===== src/rtl/muldiv_hilo_ctrl.sv =====
// HI/LO register owner: commits multiplies and MTHI/MTLO, sequences the external
// radix-2 divider with cancel on flush/exception and a watchdog timeout.
module muldiv_hilo_ctrl #(
  parameter int unsigned MAX_DIV_CYCLES = 40,
  parameter int unsigned CNT_W          = 6
) (
  input  logic        clk,
  input  logic        rst,
  input  logic        op_valid,
  input  logic [2:0]  op,
  input  logic [31:0] rs_val,
  input  logic [31:0] rt_val,
  input  logic        flush,
  input  logic        except,
  input  logic        stall_mem,
  input  logic [63:0] mul_result,
  output logic        mul_sign,
  output logic        div_opn_valid,
  output logic        div_sign,
  output logic [31:0] div_a,
  output logic [31:0] div_b,
  output logic        div_res_ready,
  input  logic        div_res_valid,
  input  logic [63:0] div_result,
  output logic        div_cancel,
  output logic [31:0] hi,
  output logic [31:0] lo,
  output logic        stall_req,
  output logic        div_timeout
);

  localparam logic [2:0] OP_MULT  = 3'b001;
  localparam logic [2:0] OP_MULTU = 3'b010;
  localparam logic [2:0] OP_DIV   = 3'b011;
  localparam logic [2:0] OP_DIVU  = 3'b100;
  localparam logic [2:0] OP_MTHI  = 3'b101;
  localparam logic [2:0] OP_MTLO  = 3'b110;

  localparam logic [CNT_W-1:0] CNT_LAST = CNT_W'(MAX_DIV_CYCLES - 1);

  typedef enum logic {
    S_IDLE     = 1'b0,
    S_DIV_BUSY = 1'b1
  } state_e;

  state_e            state_q, state_d;
  logic [CNT_W-1:0]  cnt_q, cnt_d;
  logic [31:0]       hi_q, hi_d;
  logic [31:0]       lo_q, lo_d;
  logic              timeout_q, timeout_d;

  logic kill;
  logic is_div;
  logic write_ok;

  assign kill     = flush | except;
  assign is_div   = (op == OP_DIV) || (op == OP_DIVU);
  assign write_ok = op_valid & ~kill & ~stall_mem;

  // State and architectural registers
  always_ff @(posedge clk) begin
    if (rst) begin
      state_q   <= S_IDLE;
      cnt_q     <= '0;
      hi_q      <= '0;
      lo_q      <= '0;
      timeout_q <= 1'b0;
    end else begin
      state_q   <= state_d;
      cnt_q     <= cnt_d;
      hi_q      <= hi_d;
      lo_q      <= lo_d;
      timeout_q <= timeout_d;
    end
  end

  // Next-state, HI/LO write selection and divider handshake
  always_comb begin
    state_d       = state_q;
    cnt_d         = cnt_q;
    hi_d          = hi_q;
    lo_d          = lo_q;
    timeout_d     = timeout_q;
    mul_sign      = 1'b0;
    div_opn_valid = 1'b0;
    div_sign      = 1'b0;
    div_a         = '0;
    div_b         = '0;
    div_res_ready = 1'b0;
    div_cancel    = 1'b0;
    stall_req     = 1'b0;

    if (rst) begin
      div_cancel = 1'b1;
    end else begin
      mul_sign = op_valid & (op == OP_MULT);
      unique case (state_q)
        S_IDLE: begin
          if (op_valid && !kill && is_div) begin
            div_opn_valid = 1'b1;
            div_a         = rs_val;
            div_b         = rt_val;
            div_sign      = (op == OP_DIV);
            stall_req     = 1'b1;
            state_d       = S_DIV_BUSY;
            cnt_d         = '0;
          end else if (write_ok) begin
            unique case (op)
              OP_MULT, OP_MULTU: begin
                hi_d = mul_result[63:32];
                lo_d = mul_result[31:0];
              end
              OP_MTHI: hi_d = rs_val;
              OP_MTLO: lo_d = rs_val;
              default: ;
            endcase
          end
        end
        S_DIV_BUSY: begin
          div_opn_valid = 1'b1;
          div_a         = rs_val;
          div_b         = rt_val;
          div_sign      = (op == OP_DIV);
          stall_req     = ~div_res_valid;
          cnt_d         = cnt_q + CNT_W'(1);
          // Cancel outranks a same-cycle commit
          if (kill) begin
            div_cancel = 1'b1;
            state_d    = S_IDLE;
          end else if (div_res_valid && !stall_mem) begin
            div_res_ready = 1'b1;
            hi_d          = div_result[63:32];
            lo_d          = div_result[31:0];
            state_d       = S_IDLE;
          end else if (!div_res_valid && (cnt_q == CNT_LAST)) begin
            div_cancel = 1'b1;
            timeout_d  = 1'b1;
            stall_req  = 1'b0;
            state_d    = S_IDLE;
          end
        end
        default: state_d = S_IDLE;
      endcase
    end
  end

  assign hi          = hi_q;
  assign lo          = lo_q;
  assign div_timeout = timeout_q;

endmodule


===== config.mk =====
export PLATFORM = asap7
export DESIGN_NAME = muldiv_hilo_ctrl
export DESIGN_NICKNAME = d
export VERILOG_FILES = /design/src/rtl/muldiv_hilo_ctrl.sv
export SDC_FILE = /design/constraint.sdc
export NUM_CORES = 1
export LEC_CHECK = 0
export ABC_CLOCK_PERIOD_IN_PS = 344
export BUFFER_PORTS_ARGS = -buffer_cell BUFx2_ASAP7_75t_R
export CAP_MARGIN = 15
export CORE_MARGIN = 1.5
export CORE_UTILIZATION = 44
export CORNER = WC
export CTS_BUF_LIST = BUFx2_ASAP7_75t_R BUFx4_ASAP7_75t_R BUFx8_ASAP7_75t_R
export DETAILED_ROUTE_END_ITERATION = 16
export GPL_TIMING_DRIVEN = 0
export PLACE_DENSITY = 0.87
export SYNTH_ARGS = -nofsm -noshare
export SYNTH_HDL_FRONTEND = slang
export SYNTH_SLANG_ARGS = --single-unit

===== constraint.sdc =====
# times in ps, capacitances in fF
create_clock -name clk -period 344 [get_ports clk]
set_input_delay 17.2 -clock clk [delete_from_list [all_inputs] [get_ports clk]]
set_output_delay 17.2 -clock clk [all_outputs]
set_load 5 [all_outputs]

==> results of run 1 <==
-- path summary, 6_finish.rpt --
path                         endpoint  slack [ps]  cells past startpoint
max                         div_a[11]        -109                      8
min               lo[15]$_SDFFE_PP0P_           6                      5
max reg2reg        lo[9]$_SDFFE_PP0P_        -102                     10
min reg2reg  div_timeout$_SDFFE_PP0P_          81                      1
-- repair_timing --
action,in CTS,in global routing
cloned,11,2
hold endpoints to repair,53,20
hold buffers,70,31
pin swaps,63,72
setup buffers,23,11
resized for setup,310,64
setup endpoints to repair,140,135
-- cells in the mapped netlist, drive strengths merged --
library cell / number / area, um2
AND2: 166 / 15.05
AND3: 4 / 0.3645
AND4: 1 / 0.1021
AND5: 1 / 0.1166
AO22: 1 / 0.1312
AO221: 1 / 0.1458
AO32: 64 / 7.465
AOI21: 5 / 0.5832
AOI211: 4 / 0.6998
AOI221: 1 / 0.2041
BUF: 127 / 10.86
DFFHQN: 72 / 21.00
INV: 108 / 4.782
NAND2: 3 / 0.2624
NOR2: 36 / 3.149
OA21: 7 / 0.7144
OA211: 65 / 7.582
OAI21: 32 / 3.732
OR2: 5 / 0.4374
OR3: 46 / 4.068
OR4: 3 / 0.3062
-- layer usage --
layer / vias up / wire (um) / track usage, %
M5: 0 / 271 / 6.765
M2: 4543 / 1042 / 27.66
M7: - / 0 / 0
M6: 0 / 0 / 0
M1: 3313 / - / -
M3: 947 / 1544 / 26.02
M4: 257 / 459 / 5.352
-- area by class of cell --
class | instances | share of cell area [%]
inverters | 108 | 3.745
well taps | 100 | 2.270
multi-input cells | 445 | 37.43
repair buffers | 480 | 33.47
flip-flops and latches | 72 | 16.34
clock inverters | 3 | 0.1589
clock buffers | 13 | 1.021
plain buffers | 59 | 5.561
-- logic make-up after synthesis --
logic type             Yosys count  share of synthesized area [%]
AOI/OAI and AO/OA              180                          26.00
buffers and inverters          235                          19.14
DFF                             72                          25.68
and+or+nand+nor                265                          29.18
-- critical path: stages (launching register included) --
cell      delay [ps]
DFFHQNx1          91
BUFx3             39
INVx2             12
OA21x2            49
BUFx3             35
BUFx6f            28
BUFx12f           28
AND2x4            29
BUFx6f            29
-- registers in the layout (all words and copies together) (netlist names) --
name         count
cnt_q            6
hi              32
state_q          1
lo              32
div_timeout      1
-- where the power goes --
| part | internal [mW] | switching, mW |
|---|---|---|
| registers | 0.198 | 0.000649 |
| clock network | 0.0533 | 0.0703 |
| logic | 0.0830 | 0.0651 |
| total | 0.334 | 0.136 |
-- through the flow --
stage / power, mW / area, um2
after floorplan: 0.2763 / 81.88
after global placement: 0.3244 / 109.2
after detailed placement: 0.3251 / 109.2
after CTS: 0.4637 / 124.5
after global routing: 0.4842 / 128.5
final: 0.4725 / 128.5
==> results by group, run 1 <==
Outcome
  – Status: finished, violations left
  – Failing checks: setup timing

Detailed routing
  – First-pass DRT Iterations: 4
  – Via Count: 9,060
  – DR DRC count: 0
  – 1st-iter DRT viols: 186
  – Detail Route Antenna Nets: 0
  – Final WL: 3318 um
  – DR WL/cell: 2.592 um
  – Via density: 7.078

Finish
  – Finished Layout Cells: 1,280
  – # nets final: 1,377
  – FILL cells: 885
  – Final core occ: 69.93%
  – Most frequent cells in the layout: BUFx2, AND2x2, INVx1, BUFx6f, DFFHQNx1
  – Commonest non-fill, non-tap cell in the layout: BUFx2
  – Area occupied by multi-input gates: 48.08 um2
  – ANT cells: 0
  – Register area: 21.00 um2
  – Layout cell share with drive strength beyond 1: 68.47%
  – Area growth from synthesis to layout: 57.14%

Yosys
  – Synth Register Bits: 72
  – Avg Cell Area, Syn: 0.1087 um2
  – Synth Cell Area: 81.75 um2
  – Post-Syn Nets: 954
  – Cell count after synthesis: 752
  – Distinct cells, synth: 29
  – Synth Warn #: 1
  – Seq/Total Area, Yosys: 25.68%

Power
  – Max IR drop VDD: 1.651 mV
  – P per Cell Area: 3678 nW/um2
  – Leakage: 2486 nW

Run
  – Max-capacitance violation count: 0

Die
  – Initial Utilization: 44.50%
  – Die Height: 16.63 um
  – Ports: 337
  – # rows: 50
  – Core box area: 183.7 um2
  – Full die area: 276.6 um2
  – Die Width: 16.63 um

STA
  – Hold_ws: 5.518 ps
  – Hold Violations, Final: 0
  – RSZ-0062 raised after global routing: yes
  – Worst clock skew: 6.073 ps
  – Setup-failing EPs final: 133
  – Worst Slack Setup Final: -108.9 ps
  – Period utilization: 131.7%
  – Total Negative Setup Slacks: -11,275 ps
  – Final Slew Violations: 0
  – Max Freq: 2208 MHz
  – Worst slew margin: 65.49%
  – Tightest Pin Transition: 110.4 ps
  – Post-route minimum period: 452.9 ps

Global routing
  – Tot GR Track Use: 13.44%
  – Largest net degree at the start of global routing: 12
  – First-pass GRT wire length: 4656 um
  – Grt ovf: 0
  – Vias in the first global route: 8,313

Placed design
  – DPL Wire Length: 2310 um
  – Count of input and output buffers: 335
  – Pre-CTS setup slack: -110.2 ps
  – Cell count after placement: 1,187
  – RePlAce Congestion: 0.5727

CTS
  – CTS Root Cell: BUFx4
  – TritonCTS clock tree: done
  – H-tree levels: 3
  – Clock latency on the worst-skew pair: 92 ps
  – CTS Buf Count: 9
  – Clk buf depth: 2
  – Clock sink count: 72
  – CTS clk-pin slew, worst paths: 41 ps

Worst setup path
  – Required @ worst endpoint: 327 ps
  – Critical path arrival: 436 ps
  – Crit Path Class: reg -> out
  – CP startpoint: state_q$_SDFF_PP0_
  – Startpoint Class: register
  – Critical path endpoint category: output port
  – Reg-to-Reg Start: state_q$_SDFF_PP0_
  – CP Max Fanout: 5

Hold path
  – Hold_sp: rs_val[15]
  – Type of the worst min-delay path: in -> reg
(Power assumes the default switching activity.)
==> inputs of run 2 (changes only) <==
Settings changed: REMOVE_ABC_BUFFERS from default to 1.
==> results by group, run 2 (synthesis results as in run 1) <==
Die
  – Die Width: 16.63 um (unchanged)
  – Initial Utilization: 44.50% (unchanged)
  – Ports: 337 (unchanged)
  – Full die area: 276.6 um2 (unchanged)
  – Die Height: 16.63 um (unchanged)
  – Core box area: 183.7 um2 (unchanged)
  – # rows: 50 (unchanged)

Detailed routing
  – DR DRC count: 0 (unchanged)
  – Detail Route Antenna Nets: 0 (unchanged)
  – Via Count: 9,064 (was 9,060)
  – 1st-iter DRT viols: 238 (was 186)
  – First-pass DRT Iterations: 4 (unchanged)
  – DR WL/cell: 2.653 um (was 2.592 um)
  – Final WL: 3332 um (was 3318 um)
  – Via density: 7.217 (was 7.078)

CTS
  – CTS Root Cell: BUFx4 (unchanged)
  – H-tree levels: 3 (unchanged)
  – Clk buf depth: 2 (unchanged)
  – TritonCTS clock tree: done (unchanged)
  – CTS Buf Count: 9 (unchanged)
  – Clock sink count: 72 (unchanged)
  – CTS clk-pin slew, worst paths: 42 ps (was 41 ps)
  – Clock latency on the worst-skew pair: 93 ps (was 92 ps)

Power
  – P per Cell Area: 3849 nW/um2 (was 3678 nW/um2)
  – Max IR drop VDD: 1.725 mV (was 1.651 mV)
  – Power Total: 0.4779 mW (was 0.4725 mW)
  – Leakage: 2255 nW (was 2486 nW)

Worst setup path
  – Crit Path Class: reg -> out (unchanged)
  – R2R Setup Slk: -162 ps (was -102 ps)
  – Critical path endpoint category: output port (unchanged)
  – Required @ worst endpoint: 327 ps (about the same)
  – Critical path arrival: 502 ps (was 436 ps)
  – CP Max Fanout: 7 (was 5)
  – FF-to-FF path depth: 10 (unchanged)
  – Slowest cell on crit path: DFFHQNx3 (was DFFHQNx1)
  – Top Family by Delay on Critical Path: buffers and inverters (unchanged)
  – Critical path buffer and inverter count: 6 (unchanged)
  – Max incr delay on CP: 126 ps (was 91 ps)
  – Reg-to-Reg Start: state_q$_SDFF_PP0_ (unchanged)
  – Startpoint Class: register (unchanged)
  – Crit Reg-Reg Endpoint: lo[7]$_SDFFE_PP0P_ (was lo[9]$_SDFFE_PP0P_)
  – Worst-path cell chain: BUFx16f > BUFx16f > CKINVDCx16 > OA21x2 > BUFx12f > BUFx12f > AND2x4 > BUFx6f (was BUFx3 > INVx2 > OA21x2 > BUFx3 > BUFx6f > BUFx12f > AND2x4 > BUFx6f)

Hold path
  – Hold_sp: rs_val[28] (was rs_val[15])
  – Type of the worst min-delay path: in -> reg (unchanged)
  – Hold Path Cell Cnt: 5 (unchanged)
  – Hold path endpoint: lo[28]$_SDFFE_PP0P_ (was lo[15]$_SDFFE_PP0P_)

Global routing
  – Gr busiest metal: M3 (was M2)
  – Grt ovf: 0 (unchanged)
  – Vias in the first global route: 8,585 (was 8,313)
  – M4 Usage GRT: 6.319% (was 5.352%)
  – M2 usage in global routing: 26.17% (was 27.66%)
  – Tot GR Track Use: 13.65% (was 13.44%)
  – Largest net degree at the start of global routing: 59 (was 12)
  – M3 global-route usage: 28.20% (was 26.02%)
  – First-pass GRT wire length: 4775 um (was 4656 um)

Finish
  – Most frequent cells in the layout: BUFx2, AND2x2, INVx1, DFFHQNx1, OA211x2 (was BUFx2, AND2x2, INVx1, BUFx6f, DFFHQNx1)
  – Final Instance Area: 124.2 um2 (was 128.5 um2)
  – Commonest non-fill, non-tap cell in the layout: BUFx2 (unchanged)
  – FILL cells: 708 (was 885)
  – ANT cells: 0 (unchanged)
  – Area growth from synthesis to layout: 51.88% (was 57.14%)
  – Layout cell share with drive strength beyond 1: 67.99% (was 68.47%)
  – # nets final: 1,353 (was 1,377)

Placed design
  – DP Area: 102.7 um2 (was 109.2 um2)
  – RePlAce Congestion: 0.5684 (was 0.5727)
  – DPL Wire Length: 2019 um (was 2310 um)
  – Count of input and output buffers: 336 (was 335)

STA
  – Total Negative Setup Slacks: -21,282 ps (was -11,275 ps)
  – Worst clock skew: 6.872 ps (was 6.073 ps)
  – Period utilization: 150.8% (was 131.7%)
  – Tightest Pin Transition: 218.8 ps (was 110.4 ps)
  – Max Freq: 1928 MHz (was 2208 MHz)
  – Final Slew Violations: 0 (unchanged)
  – RSZ-0062 raised after global routing: yes (unchanged)
  – Setup-failing EPs final: 140 (was 133)
  – Hold_ws: 3.438 ps (was 5.518 ps)
  – Post-route minimum period: 518.8 ps (was 452.9 ps)
  – Worst slew margin: 31.63% (was 65.49%)
  – Worst Slack Setup Final: -174.8 ps (was -108.9 ps)
  – Hold Violations, Final: 0 (unchanged)

Run
  – Max-capacitance violation count: 0 (unchanged)

Outcome
  – Failing checks: setup timing (unchanged)
  – Status: finished, violations left (unchanged)
-- run 2: stage by stage --
stage | cells | util (%) | setup WS [ps]
global route | 1256 | 67.59 | -184.9
global placement | 1061 | 53.51 | -1412
CTS | 1243 | 66.77 | -166.2
finish | 1256 | 67.59 | -174.8
floorplan | 625 | - | -1025
detailed placement | 1083 | 55.91 | -299.5
-- run 2: final cells by class --
| cell class | instances | area [um2] | area share, % |
|---|---|---|---|
| Multi-Input combinational cell | 449 | 46.95 | 37.81 |
| Timing Repair Buffer | 510 | 46.32 | 37.31 |
| Sequential cell | 72 | 21.02 | 16.93 |
| Inverter | 108 | 5.205 | 4.192 |
| Tap cell | 100 | 2.916 | 2.349 |
| Clock buffer | 11 | 1.268 | 1.022 |
| Clock inverter | 5 | 0.3645 | 0.2936 |
| Timing Repair inverter | 1 | 0.1166 | 0.09394 |
-- run 2: how the worst max path moves through the flow --
stage	startpoint	to	slack, ps	cells past startpoint
floorplan	state_q$_SDFF_PP0_	div_a[0]	-1025	3
global placement	state_q$_SDFF_PP0_	div_a[0]	-1412	4
detailed placement	state_q$_SDFF_PP0_	div_a[31]	-299	9
CTS	state_q$_SDFF_PP0_	div_a[11]	-166	8
global route	state_q$_SDFF_PP0_	div_a[14]	-185	8
finish	state_q$_SDFF_PP0_	div_a[14]	-175	8
-- run 2: routing by layer --
layer	wire, um	vias up
M1	-	3273
M2	1001	4561
M3	1594	1003
M4	514	227
M5	222	0
M6	0	0
M7	0	-
-- run 2: worst register-to-register path, stage by stage (launching register included) --
cell	delay [ps]
DFFHQNx3	126
BUFx6f	41
BUFx12f	26
BUFx12f	28
NAND2x2	17
OA21x2	42
AOI211x1	34
BUFx6f	51
BUFx6f	35
OA211x2	54
AO32x1	45
-- run 2: report_power, final --
group,switching (mW),internal (mW)
Combinational,0.0642,0.0810
Clock,0.0755,0.0567
Sequential,0.000684,0.197
Total,0.140,0.335
-- run 2: what timing repair did --
| item | 4_1_cts | 5_1_grt |
|---|---|---|
| hold buffers | 103 | 2 |
| gates resized for setup | 218 | 23 |
| setup buffers | 28 | 11 |
| cloned | 14 | 4 |
| endpoints found under the hold margin | 71 | 2 |
| setup endpoints to repair | 141 | 141 |
| pin swaps | 35 | 55 |
